--- src/rtl/gen_sram_bank_ring.sv ---
// gen_sram_bank_ring
//   N-bank SRAM line-buffer controller. In CNN mode the write role rotates
//   around the banks, and reads are taken from any bank that is not the
//   current write bank. Once NBANK-1 banks are filled, the block enters
//   write+read automatically. In full-connect mode the banks are filled
//   first and then read back. Writes and reads that target a bank the
//   current state does not allow are refused and raise sticky error flags.
//
// Ports
//   SYS_CLK, SYS_RST          clock, asynchronous active-low reset
//   mode_i                    [2:0] CNN (has priority), [3] full-connect
//   data_sop_i / data_eop_i   frame start / frame end (FC: go to read)
//   bank_adv_i                current write bank complete, advance
//   wr_done_i / rd_done_i     CNN write phase over / read phase over
//   waddr_i, wdata_i, wvld_i  {bank, word} write request
//   raddr_i, rvld_i           {bank, word} read request
//   sram_cen_o/_wen_o         per-bank strobe / write enable
//   sram_addr_o/_din_o        per-bank address / write data (bank b at b*W)
//   sram_dout_i               per-bank read data, RD_LAT cycles after access
//   rdata_o, rdata_vld_o      returned read data and its valid flag
//   wbank_o                   current write bank
//   sram_status_o             one-hot state
//   err_o                     sticky {rd_err, wr_err}
module gen_sram_bank_ring #(
   parameter int AW     = 10,
   parameter int DW     = 128,
   parameter int NBANK  = 3,
   parameter int RD_LAT = 1,
   localparam int BW    = $clog2(NBANK)
) (
   input  logic                  SYS_CLK,
   input  logic                  SYS_RST,
   input  logic [3:0]            mode_i,
   input  logic                  data_sop_i,
   input  logic                  data_eop_i,
   input  logic                  bank_adv_i,
   input  logic                  wr_done_i,
   input  logic                  rd_done_i,
   input  logic [BW+AW-1:0]      waddr_i,
   input  logic [DW-1:0]         wdata_i,
   input  logic                  wvld_i,
   input  logic [BW+AW-1:0]      raddr_i,
   input  logic                  rvld_i,
   output logic [NBANK-1:0]      sram_cen_o,
   output logic [NBANK-1:0]      sram_wen_o,
   output logic [NBANK*AW-1:0]   sram_addr_o,
   output logic [NBANK*DW-1:0]   sram_din_o,
   input  logic [NBANK*DW-1:0]   sram_dout_i,
   output logic [DW-1:0]         rdata_o,
   output logic                  rdata_vld_o,
   output logic [BW-1:0]         wbank_o,
   output logic [3:0]            sram_status_o,
   output logic [1:0]            err_o
);

   typedef enum logic [3:0] {
      S_IDLE   = 4'b0001,
      S_WSRAM  = 4'b0010,
      S_RSRAM  = 4'b0100,
      S_WRSRAM = 4'b1000
   } state_t;

   state_t          state, state_n;
   logic [BW-1:0]   wbank, wbank_n;
   logic [BW-1:0]   fill_cnt, fill_cnt_n;
   logic [1:0]      err_q, err_n;

   logic            cnn_mode, fc_mode;
   logic [BW-1:0]   wr_bank, rd_bank;
   logic            wr_acc, rd_acc, rd_in_range, rd_readable;

   logic [RD_LAT-1:0] rd_vld_p;
   logic [BW-1:0]     rd_bank_p [RD_LAT];

   // Next bank in the ring, wrapping NBANK-1 back to 0.
   function automatic logic [BW-1:0] bank_inc(input logic [BW-1:0] b);
      if (b == BW'(NBANK - 1))
         return '0;
      else
         return b + 1'b1;
   endfunction

   assign cnn_mode = |mode_i[2:0];
   assign fc_mode  = mode_i[3] & ~cnn_mode;

   assign wr_bank  = waddr_i[AW +: BW];
   assign rd_bank  = raddr_i[AW +: BW];

   // Writes go only to the bank currently owning the write role.
   assign wr_acc = wvld_i && (state == S_WSRAM || state == S_WRSRAM) &&
                   (wr_bank == wbank);

   // Reads are legal in read-only, or in write+read from any bank other than
   // the write bank, so a read and a write can never collide on one bank.
   assign rd_in_range = (int'(rd_bank) < NBANK);
   assign rd_readable = (state == S_RSRAM) ||
                        (state == S_WRSRAM && rd_bank != wbank);
   assign rd_acc      = rvld_i && rd_in_range && rd_readable;

   // ---- control state register ----
   always_ff @(posedge SYS_CLK or negedge SYS_RST) begin
      if (!SYS_RST) begin
         state    <= S_IDLE;
         wbank    <= '0;
         fill_cnt <= '0;
         err_q    <= '0;
      end else begin
         state    <= state_n;
         wbank    <= wbank_n;
         fill_cnt <= fill_cnt_n;
         err_q    <= err_n;
      end
   end

   always_comb begin
      state_n    = state;
      wbank_n    = wbank;
      fill_cnt_n = fill_cnt;
      err_n      = err_q | {rvld_i & ~rd_acc, wvld_i & ~wr_acc};

      if (data_sop_i) begin
         // Frame start wins over everything, including this cycle's errors.
         state_n    = S_WSRAM;
         wbank_n    = '0;
         fill_cnt_n = '0;
         err_n      = '0;
      end else begin
         unique case (state)
            S_WSRAM: begin
               if (fc_mode) begin
                  if (data_eop_i)
                     state_n = S_RSRAM;
                  else if (bank_adv_i)
                     wbank_n = bank_inc(wbank);
               end else if (cnn_mode && bank_adv_i) begin
                  // NBANK-1 banks now hold data: start overlapping reads.
                  if (fill_cnt == BW'(NBANK - 2)) begin
                     state_n = S_WRSRAM;
                     wbank_n = BW'(NBANK - 1);
                  end else begin
                     wbank_n    = wbank + 1'b1;
                     fill_cnt_n = fill_cnt + 1'b1;
                  end
               end
            end
            S_WRSRAM: begin
               if (wr_done_i)
                  state_n = S_RSRAM;
               else if (bank_adv_i)
                  wbank_n = bank_inc(wbank);
            end
            S_RSRAM: begin
               if (rd_done_i)
                  state_n = S_IDLE;
            end
            S_IDLE: begin
               state_n = S_IDLE;
            end
            default: begin
               state_n = S_IDLE;
            end
         endcase
      end
   end

   // ---- SRAM strobes (combinational from accepted requests) ----
   always_comb begin
      sram_cen_o  = '0;
      sram_wen_o  = '0;
      sram_addr_o = '0;
      sram_din_o  = '0;
      for (int b = 0; b < NBANK; b++) begin
         if (wr_acc && wbank == BW'(b)) begin
            sram_cen_o[b]          = 1'b1;
            sram_wen_o[b]          = 1'b1;
            sram_addr_o[b*AW +: AW] = waddr_i[AW-1:0];
            sram_din_o[b*DW +: DW]  = wdata_i;
         end else if (rd_acc && rd_bank == BW'(b)) begin
            sram_cen_o[b]          = 1'b1;
            sram_addr_o[b*AW +: AW] = raddr_i[AW-1:0];
         end
      end
   end

   // ---- read return pipeline: RD_LAT stages matching the SRAM latency ----
   always_ff @(posedge SYS_CLK or negedge SYS_RST) begin
      if (!SYS_RST) begin
         rd_vld_p <= '0;
      end else begin
         rd_vld_p[0] <= rd_acc;
         for (int i = 1; i < RD_LAT; i++)
            rd_vld_p[i] <= rd_vld_p[i-1];
      end
   end

   // Bank index travels with the valid bit; it is only used when valid.
   always_ff @(posedge SYS_CLK) begin
      rd_bank_p[0] <= rd_bank;
      for (int i = 1; i < RD_LAT; i++)
         rd_bank_p[i] <= rd_bank_p[i-1];
   end

   always_comb begin
      rdata_o = '0;
      for (int b = 0; b < NBANK; b++) begin
         if (rd_vld_p[RD_LAT-1] && rd_bank_p[RD_LAT-1] == BW'(b))
            rdata_o = sram_dout_i[b*DW +: DW];
      end
   end

   assign rdata_vld_o   = rd_vld_p[RD_LAT-1];
   assign wbank_o       = wbank;
   assign sram_status_o = state;
   assign err_o         = err_q;

endmodule
--- config.mk ---
export PLATFORM = ihp-sg13g2
export DESIGN_NAME = gen_sram_bank_ring
export DESIGN_NICKNAME = d
export VERILOG_FILES = /design/src/rtl/gen_sram_bank_ring.sv
export SDC_FILE = /design/constraint.sdc
export NUM_CORES = 1
export LEC_CHECK = 0
export CAP_MARGIN = 20
export CORE_AREA = 22 22 359 362
export DETAILED_ROUTE_END_ITERATION = 10
export DIE_AREA = 0 0 381 384
export DONT_BUFFER_PORTS = 1
export PLACE_DENSITY = 0.31
export SLEW_MARGIN = 20
export SYNTH_ARGS = -nofsm -noshare
export SYNTH_HDL_FRONTEND = slang
export SYNTH_SLANG_ARGS = --single-unit
export TNS_END_PERCENT = 20
--- constraint.sdc ---
create_clock -name SYS_CLK -period 4.2 [get_ports SYS_CLK]
set_input_delay 1.26 -clock SYS_CLK [delete_from_list [all_inputs] [get_ports SYS_CLK]]
set_output_delay 1.26 -clock SYS_CLK [all_outputs]
set_load 0.02 [all_outputs]
==> flow_summary.toml, run 1 <==
[logic_synthesis]
seq_area_frac_synth = 0.0514
synth_comb_area_leader = "simple AND/OR/NAND/NOR gates"
synthDistinctLibCells = 31
yosysWarningCount = 1
ys.flop_type = "dfrbpq_1"
synth_xor_area_frac = 0.00351
avgSynthCellArea_sq_um = 11.7
synthMuxAreaShare = 0.195
synth_simple_gate_area_frac = 0.438
syn_inst = 1060
synth-seq-cells = 13
netlist_area_sq_um = 12400
synth_compound_area_frac = 0.150

[detailed_routing]
drc_errors = 0
dr.first_iter.drc_count = 845
wl_metal2_um = 50300
wl_um = 103000
dr_wl_metal3_um = 47400
highest_layer = "Metal5"
wl_metal4_um = 5090
via_per_inst = 7.55
vias = 8746
wire_per_inst_um = 89.0
drtPass1Iterations = 4
antenna_left = 0

[worst_setup_path]
worstPathArrival_ns = 2.60
crit_chain = "nor2_1 > nand2_1 > nor4_2 > buf_8 > buf_8 > buf_8 > buf_1 > buf_1 > buf_1 > and2_1"
cpMaxStageDelayCell = "and2_1"
cp-start-kind = "primary input"
critical_path_class = "in -> out"
cp_max_fo = 8
end_kind = "output port"
cp.required_ns = 2.94
max_stage_delay_ns = 0.20

[run]
maxCapViolCount = 0

[power]
comb_power_share = 0.659
ir_worst_vdd_uv = 1590
p_int_uw = 602
p_sw_frac = 0.469
p_seq_frac = 0.211
p_leak_nw = 6310
power_density_nw_per_um2 = 92.6
p_switching_uw = 537
p_clk_frac = 0.129

[place]
dp.cells = 1137
dp_hpwl_um = 97500
place_congestion = 0.695
port_buffers = 0

[hold_path]
hp-class = "reg -> reg"

[timing]
skew_ns = 0.000588
rsz0062_at_grt = "false"
fin_crit_sh = 0.918
drv_slew = 0
whs_ns = 0.300
worst_slew_pin_slew_ns = 0.473
final.setup.tns_ns = 0
fmax_mhz = 259
slew_headroom = 0.811
finalHoldViolations = 0
setup_viol = 0
layout_min_cycle_time_ns = 3.86
drv_fanout = 0

[final_layout]
fin_nets = 1691
final_cell_mix = "391 x and2_1, 156 x buf_1, 137 x nor2b_1"
syn2layout_area_growth_pct = -0.131
utilization = 0.109
multi_input_area_sq_um = 9750
nFillCells = 8645
seq_area_sq_um = 637
drive_gt1_frac = 0.0359
final_cells = 1159
final_common_cell = "and2_1"

[floorplan]
core-area_sq_um = 113000
n_tap_cell = 0
fp.dieArea_sq_um = 146000
die_h_um = 384
io_pins = 1106
rows = 89
die_width_um = 381
start_util = 0.110

[clock_tree]
cts_resized = 0
cts_setup_buffers = 0
clock_sinks = 13
clk_pin_slew_ns = 0.02
clockBufferDepth = 2
htreeDepth = 1
cts_buffers = 3
ctsHoldBuffers = 0
cts_tree = "done"
cts-root-buf = "buf_16"
clk_latency_ns = 0.12

[global_route]
grt_overflow = 0
grt_first_pass_wirelength_um = 123000
grt_antenna_before_repair = 8
grt_max_degree = 13
grt_use_total = 0.0850
grt_pass1_vias = 8278

[run_status]
status = "finished, final reports clean"
[stage by stage]
stage | worst slack, ns | area, sq um | total power [mW]
2_1_floorplan | 0.951 | 12400 | 0.920
5_1_grt | 0.194 | 12300 | 1.20
3_3_place_gp | 0.340 | 12100 | 0.999
4_1_cts | 0.335 | 12300 | 1.14
6_report | 0.343 | 12400 | 1.15
3_5_place_dp | 0.341 | 12100 | 0.997
[power by group through the flow]
stage	registers (mW)	clock network, mW	logic, mW
6_report	0.242	0.148	0.756
2_1_floorplan	0.228	0	0.692
5_1_grt	0.247	0.150	0.808
4_1_cts	0.244	0.145	0.756
3_3_place_gp	0.246	0	0.753
3_5_place_dp	0.245	0	0.752
[metal layers]
layer / GRT usage / vias up
Metal1: - / 3722
Metal2: 0.199 / 4519
Metal3: 0.139 / 452
Metal4: 0.00831 / 53
Metal5: 0.000304 / -
[final cells by class]
| cell class | count | share of cell area |
|---|---|---|
| clock inverters | 1 | 0.000440 |
| tie cells | 2 | 0.00117 |
| clock buffers | 3 | 0.0110 |
| inverters | 15 | 0.00660 |
| diodes | 18 | 0.00791 |
| multi-input cells | 916 | 0.788 |
| repair buffers | 191 | 0.134 |
| flip-flops and latches | 13 | 0.0514 |
[Yosys cell counts (8+ instances only)]
| cell type | n | area, sq um |
|---|---|---|
| o21ai_1 | 36 | 327 |
| nor2b_1 | 137 | 1240 |
| buf_2 | 19 | 172 |
| a22oi_1 | 130 | 1410 |
| nand2b_1 | 9 | 81.6 |
| dfrbpq_1 | 13 | 637 |
| a21oi_1 | 9 | 81.6 |
| buf_8 | 27 | 637 |
| buf_1 | 45 | 327 |
| nor2_1 | 8 | 58.1 |
| nand2_1 | 38 | 276 |
| buf_16 | 14 | 635 |
| and2_1 | 391 | 3550 |
| mux2_1 | 133 | 2410 |
| inv_1 | 15 | 81.6 |
| buf_4 | 10 | 145 |
[cells by family (layout without fill, tap and decap cells)]
kind of cell / count (synthesis) / in the layout
AOI/OAI and AO/OA: 178 / 178
buffers and inverters: 130 / 210
muxes: 133 / 133
other: 1 / 20
xor gates and xnor gates: 3 / 3
DFF: 13 / 13
and+or+nand+nor: 602 / 602
[critical path: cells and delay by family]
family	cells	cell delay, ns
buffers and inverters	6	0.79
and+or+nand+nor	4	0.53
[state kept, by name, indices dropped and copies added, names as in the netlist]
name and count:
wbank_o 2, rdata_vld_o 1, sram_status_o 4, rd_bank_p 2, fill_cnt 2, err_o 2
[final timing paths]
path | start | end | slack, ns | cells past startpoint
min in group asynchronous | SYS_RST | err_o[1] | 1.24 | 0
max in group asynchronous | SYS_RST | err_o[0] | 2.94 | 0
worst min-delay path | fill_cnt[1] | fill_cnt[1] | 0.30 | 2
worst min register to register | fill_cnt[1] | fill_cnt[1] | 0.30 | 2
worst max-delay path | waddr_i[11] | sram_din_o[98] | 0.34 | 10
worst max register to register | sram_status_o[3] | wbank_o[1] | 2.85 | 6
Note: power is estimated with default switching activity, not from simulation.
==> inputs of run 2 (changes only) <==
--- a/config.mk
+++ b/config.mk
@@ -11,6 +11,7 @@
 export DIE_AREA = 0 0 381 384
 export DONT_BUFFER_PORTS = 1
 export PLACE_DENSITY = 0.31
+export REMOVE_ABC_BUFFERS = 1
 export SLEW_MARGIN = 20
 export SYNTH_ARGS = -nofsm -noshare
 export SYNTH_HDL_FRONTEND = slang
==> run 2 against run 1 <==
  * First-iteration DRC count shrank 13%
  * Design area shrank 0.44%
  * Hold slack better by 0.0015 ns
  * Power is essentially flat
  * Utilization about the same
  * Worst setup slack got worse by 0.18 ns
  * Final cell count is 0.35% lower
  * Clock skew grew 0.0018 ns
  * Combinational power rose by 1%
  * Clock power is essentially flat
  * Critical endpoint is now sram_din_o[200]
  * Global-route usage up 0.84 points
  * Via count rose by 1.5%
  * Largest power group unchanged
==> flow_summary.toml, run 2 (synthesized netlist as in run 1, its figures left out) <==
[place]
place_congestion = 0.804
port_buffers = 0
post-place-ws_ns = -0.260
dp.cells = 1150
dp_hpwl_um = 106000
dpl_cell_area_sq_um = 12200

[floorplan]
io_pins = 1106
n_tap_cell = 0
start_util = 0.110
core-area_sq_um = 113000
die_width_um = 381
rows = 89
die_h_um = 384
fp.dieArea_sq_um = 146000

[power]
p_seq_frac = 0.201
p_clk_frac = 0.131
p_int_uw = 595
p_sw_frac = 0.475
power_density_nw_per_um2 = 92.9
p_switching_uw = 544
comb_power_share = 0.668
ir_worst_vdd_uv = 1830
p_leak_nw = 6310
total_power_mw = 1.15

[timing]
fmax_mhz = 248
layout_min_cycle_time_ns = 4.04
drv_fanout = 0
slew_headroom = 0.735
whs_ns = 0.302
drv_slew = 0
fin_crit_sh = 0.962
setup_viol = 0
final.setup.tns_ns = 0
rsz0062_at_grt = "false"
worst_slew_pin_slew_ns = 0.665
skew_ns = 0.00235
setup_slack_ns = 0.160
finalHoldViolations = 0

[final_layout]
final_common_cell = "and2_1"
fin_nets = 1705
final_area_sq_um = 12300
diodes = 0
final_cells = 1155
final_cell_mix = "391 x and2_1, 181 x buf_1, 137 x nor2b_1"
syn2layout_area_growth_pct = -0.571
utilization = 0.109
seq_area_sq_um = 637
multi_input_area_sq_um = 9760
nFillCells = 8639
largest_reg_flops = 4
drive_gt1_frac = 0.0268

[detailed_routing]
wire_per_inst_um = 96.8
vias = 8875
dr.first_iter.drc_count = 734
drc_errors = 0
via_per_inst = 7.68
drtPass1Iterations = 4
antenna_left = 0
wl_um = 112000

[clock_tree]
cts_tree = "done"
ctsHoldBuffers = 0
cts-root-buf = "buf_16"
clock_sinks = 13
cts_buffers = 3
htreeDepth = 1
clk_pin_slew_ns = 0.02
clk_latency_ns = 0.12
clockBufferDepth = 2

[global_route]
grt_first_pass_wirelength_um = 133000
grt_antenna_before_repair = 5
grt_use_total = 0.0934
grt_max_degree = 13
grt_pass1_vias = 8704
grt_overflow = 0

[worst_setup_path]
worstPathArrival_ns = 2.78
cp_max_fo = 8
critical_path_class = "in -> out"
cp.required_ns = 2.94
cp-start-kind = "primary input"
end_kind = "output port"

[hold_path]
hp-class = "reg -> reg"

[run_status]
status = "finished, final reports clean"

[run]
maxCapViolCount = 0
-- run 2: cell count changes in the layout (fill, tap and decap cells not counted), sizes merged --
cell and change:
buf +14, antennanp -18
-- run 2: critical path, cell delays in order --
cell and delay [ns]:
nor2_1 0.07, nand2_1 0.11, nor3_2 0.11, buf_8 0.11
buf_1 0.19, buf_2 0.19, buf_1 0.14, buf_1 0.13
buf_1 0.12, buf_1 0.15, and2_1 0.19
-- run 2: area by class of cell --
class,instances,area share
sequential,13,0.0517
inverter,15,0.00662
timing repair buffer,205,0.137
clock buffer,3,0.0110
clock inverter,1,0.000442
multi-input combinational,916,0.792
tie,2,0.00118
-- run 2: repair_timing --
action / 4_1_cts / 5_1_grt
gates resized for setup: 1 / 1
pin swaps: 1 / 0
setup buffers: 2 / 0
endpoints found under the setup margin: 20 / 9
-- run 2: power groups by stage --
stage	Sequential, mW	Clock, mW	Combinational, mW
after floorplan	0.252	0	0.596
after global placement	0.232	0	0.763
after detailed placement	0.232	0	0.756
after CTS	0.231	0.144	0.763
after global routing	0.233	0.148	0.817
final	0.230	0.150	0.765
-- run 2: worst paths after layout --
| path | slack [ns] | startpoint | to | depth (start not counted) |
|---|---|---|---|---|
| max in group asynchronous | 2.94 | SYS_RST | rdata_vld_o | 0 |
| worst min register to register | 0.30 | fill_cnt[1] | fill_cnt[1] | 2 |
| worst min-delay path | 0.30 | fill_cnt[1] | fill_cnt[1] | 2 |
| min in group asynchronous | 1.23 | SYS_RST | wbank_o[0] | 0 |
| worst max-delay path | 0.16 | waddr_i[11] | sram_din_o[200] | 11 |
| worst max register to register | 2.72 | sram_status_o[3] | wbank_o[1] | 6 |
-- run 2: per-layer routing --
metal | wire (um) | vias up | global-route usage | part of all wire
Metal4 | 7240 | 48 | 0.0172 | 0.065
Metal5 | 801 | - | 0.00208 | 0.0072
Metal1 | - | 3734 | - | -
Metal2 | 52900 | 4615 | 0.211 | 0.47
Metal3 | 50900 | 478 | 0.150 | 0.45
==> inputs of run 3 (changes only) <==
--- a/config.mk
+++ b/config.mk
@@ -6,9 +6,9 @@
 export NUM_CORES = 1
 export LEC_CHECK = 0
 export CAP_MARGIN = 20
-export CORE_AREA = 22 22 359 362
+export CORE_AREA = 22 22 353 356
 export DETAILED_ROUTE_END_ITERATION = 10
-export DIE_AREA = 0 0 381 384
+export DIE_AREA = 0 0 375 378
 export DONT_BUFFER_PORTS = 1
 export PLACE_DENSITY = 0.31
 export REMOVE_ABC_BUFFERS = 1
==> run 3 against run 2 <==
  * Global-route usage is 0.75 points higher
  * Combinational power is essentially flat
  * Via count increased by 3.9%
  * Clock-buffer cell count did not move
  * Power is 0.94% higher
  * Worst setup slack got worse by 0.0039 ns
  * Register-to-register slack improved by 0.09 ns
  * Utilization up 0.091 points
  * Clock skew down 0.0015 ns
  * Critical path depth stayed put
  * Sequential cell count unchanged
  * Critical endpoint is now sram_din_o[224]
==> flow_summary.toml, run 3 (synthesized netlist as in run 1, its figures left out) <==
[timing]
fin_crit_sh = 0.963
skew_ns = 0.000833
setup_viol = 0
finalHoldViolations = 0
final.setup.tns_ns = 0
layout_min_cycle_time_ns = 4.04
fmax_mhz = 247
drv_fanout = 0
setup_slack_ns = 0.156
worst_slew_pin_slew_ns = 0.424
rsz0062_at_grt = "false"
drv_slew = 0
slew_headroom = 0.831

[detailed_routing]
drtPass1Iterations = 5
wire_per_inst_um = 101
vias = 9224
antenna_left = 0
wl_um = 116000
via_per_inst = 8.05
drc_errors = 0
dr.first_iter.drc_count = 1137

[worst_setup_path]
worstPathArrival_ns = 2.78
max_stage_delay_ns = 0.21
cp.required_ns = 2.94
cp_max_fo = 8
cp-start-kind = "primary input"
cpMaxStageDelayCell = "and2_1"
r2r_cells = 6
r2r_end = "wbank_o[0]"
critical_path_class = "in -> out"
cp_top_family = "buffers and inverters"
critPathBufInv = 7
r2r-start = "sram_status_o[3]"
r2r_setup_slack_ns = 2.81
cp_common_cell = "buf_1"
end_kind = "output port"
crit_chain = "nor2_1 > nand2_1 > nor3_1 > buf_1 > buf_2 > buf_2 > buf_1 > buf_1 > buf_1 > buf_1 > and2_1"

[clock_tree]
ctsHoldBuffers = 0
clock_sinks = 13
clockBufferDepth = 2
cts-root-buf = "buf_16"
htreeDepth = 1
cts_buffers = 3
cts_tree = "done"
clk_pin_slew_ns = 0.02
clk_latency_ns = 0.12

[power]
ir_worst_vdd_uv = 1180
p_leak_nw = 6130
power_density_nw_per_um2 = 95.7

[place]
dpl_cell_area_sq_um = 11900
dp_hpwl_um = 110000
post-place-ws_ns = 0.0566
port_buffers = 0
place_congestion = 0.777

[final_layout]
final_cell_mix = "391 x and2_1, 183 x buf_1, 137 x nor2b_1"
utilization = 0.110
syn2layout_area_growth_pct = -2.56
largest_reg_flops = 4
final_area_sq_um = 12100
nFillCells = 8381
multi_input_area_sq_um = 9750
drive_gt1_frac = 0.0140
final_common_cell = "and2_1"
seq_area_sq_um = 637
fin_nets = 1693

[global_route]
grt_overflow = 0
grt_pass1_vias = 8655
grt_use_total = 0.101
grt_first_pass_wirelength_um = 138000
grt_use_metal4 = 0.0125
gr-usage-metal3 = 0.175
busiest_layer = "Metal2"
use_metal2 = 0.221
grt_antenna_before_repair = 20
grt_max_degree = 13

[floorplan]
io_pins = 1106
rows = 88
die_width_um = 375
core-area_sq_um = 110000
n_tap_cell = 0
fp.dieArea_sq_um = 142000
die_h_um = 378
start_util = 0.113

[hold_path]
hp-class = "reg -> reg"
hold_depth = 2
worstHoldStart = "fill_cnt[1]"
min_to = "fill_cnt[1]"

[run_status]
status = "finished, final reports clean"

[run]
maxCapViolCount = 0
## run 3: cell count changes in the layout (fill, tap and decap cells not counted), sizes merged
cell       change
buf           -12
antennanp      +3
## run 3: cell type report
type                    count  share of cell area
inverters                  15             0.00676
tie cells                   2             0.00120
flip-flops and latches     13              0.0527
clock buffers               3              0.0113
clock inverters             1            0.000451
repair buffers            193               0.119
multi-input cells         916               0.808
diodes                      3             0.00135
## run 3: per-stage QoR
step | instances | total power, mW | hold slack [ns]
after floorplan | 946 | 0.848 | 0.269
after global placement | 1139 | 1.00 | 0.285
after detailed placement | 1139 | 0.998 | 0.291
after CTS | 1143 | 1.14 | 0.298
after global routing | 1143 | 1.21 | 0.327
final | 1146 | 1.16 | 0.301
## run 3: how the worst max path moves through the flow
| stage | startpoint | end | slack [ns] | cells after the start |
|---|---|---|---|---|
| 2_1_floorplan | rd_bank_p[0][0] | rdata_o[0] | -2.55 | 3 |
| 3_3_place_gp | waddr_i[11] | sram_din_o[183] | 0.06 | 11 |
| 3_5_place_dp | waddr_i[11] | sram_din_o[217] | 0.06 | 11 |
| 4_1_cts | waddr_i[11] | sram_din_o[217] | 0.03 | 11 |
| 5_1_grt | waddr_i[11] | sram_din_o[360] | 0.05 | 9 |
| 6_report | waddr_i[11] | sram_din_o[224] | 0.16 | 11 |
## run 3: worst register-to-register path, stage by stage, from the launching register on
cell      delay, ns
dfrbpq_1       0.19
buf_1          0.26
nor2b_1        0.17
mux2_1         0.12
a22oi_1        0.09
nor3_1         0.24
mux2_1         0.21
## run 3: timing repair
item / in CTS / in global routing
gates resized for setup: 0 / 2
endpoints found under the setup margin: 0 / 8
setup buffers: 0 / 0
## run 3: routing by layer
metal,part of all wire,vias to the layer above,wire (um)
Metal2,0.45,4693,51900
Metal3,0.48,727,56000
Metal5,0.0063,-,733
Metal1,-,3707,-
Metal4,0.065,97,7540
## run 3: power breakdown
part / switching (mW) / internal [mW] / total (mW)
clock: 0.0387 / 0.105 / 0.149
sequential: 0.0360 / 0.204 / 0.240
combinational: 0.487 / 0.279 / 0.767
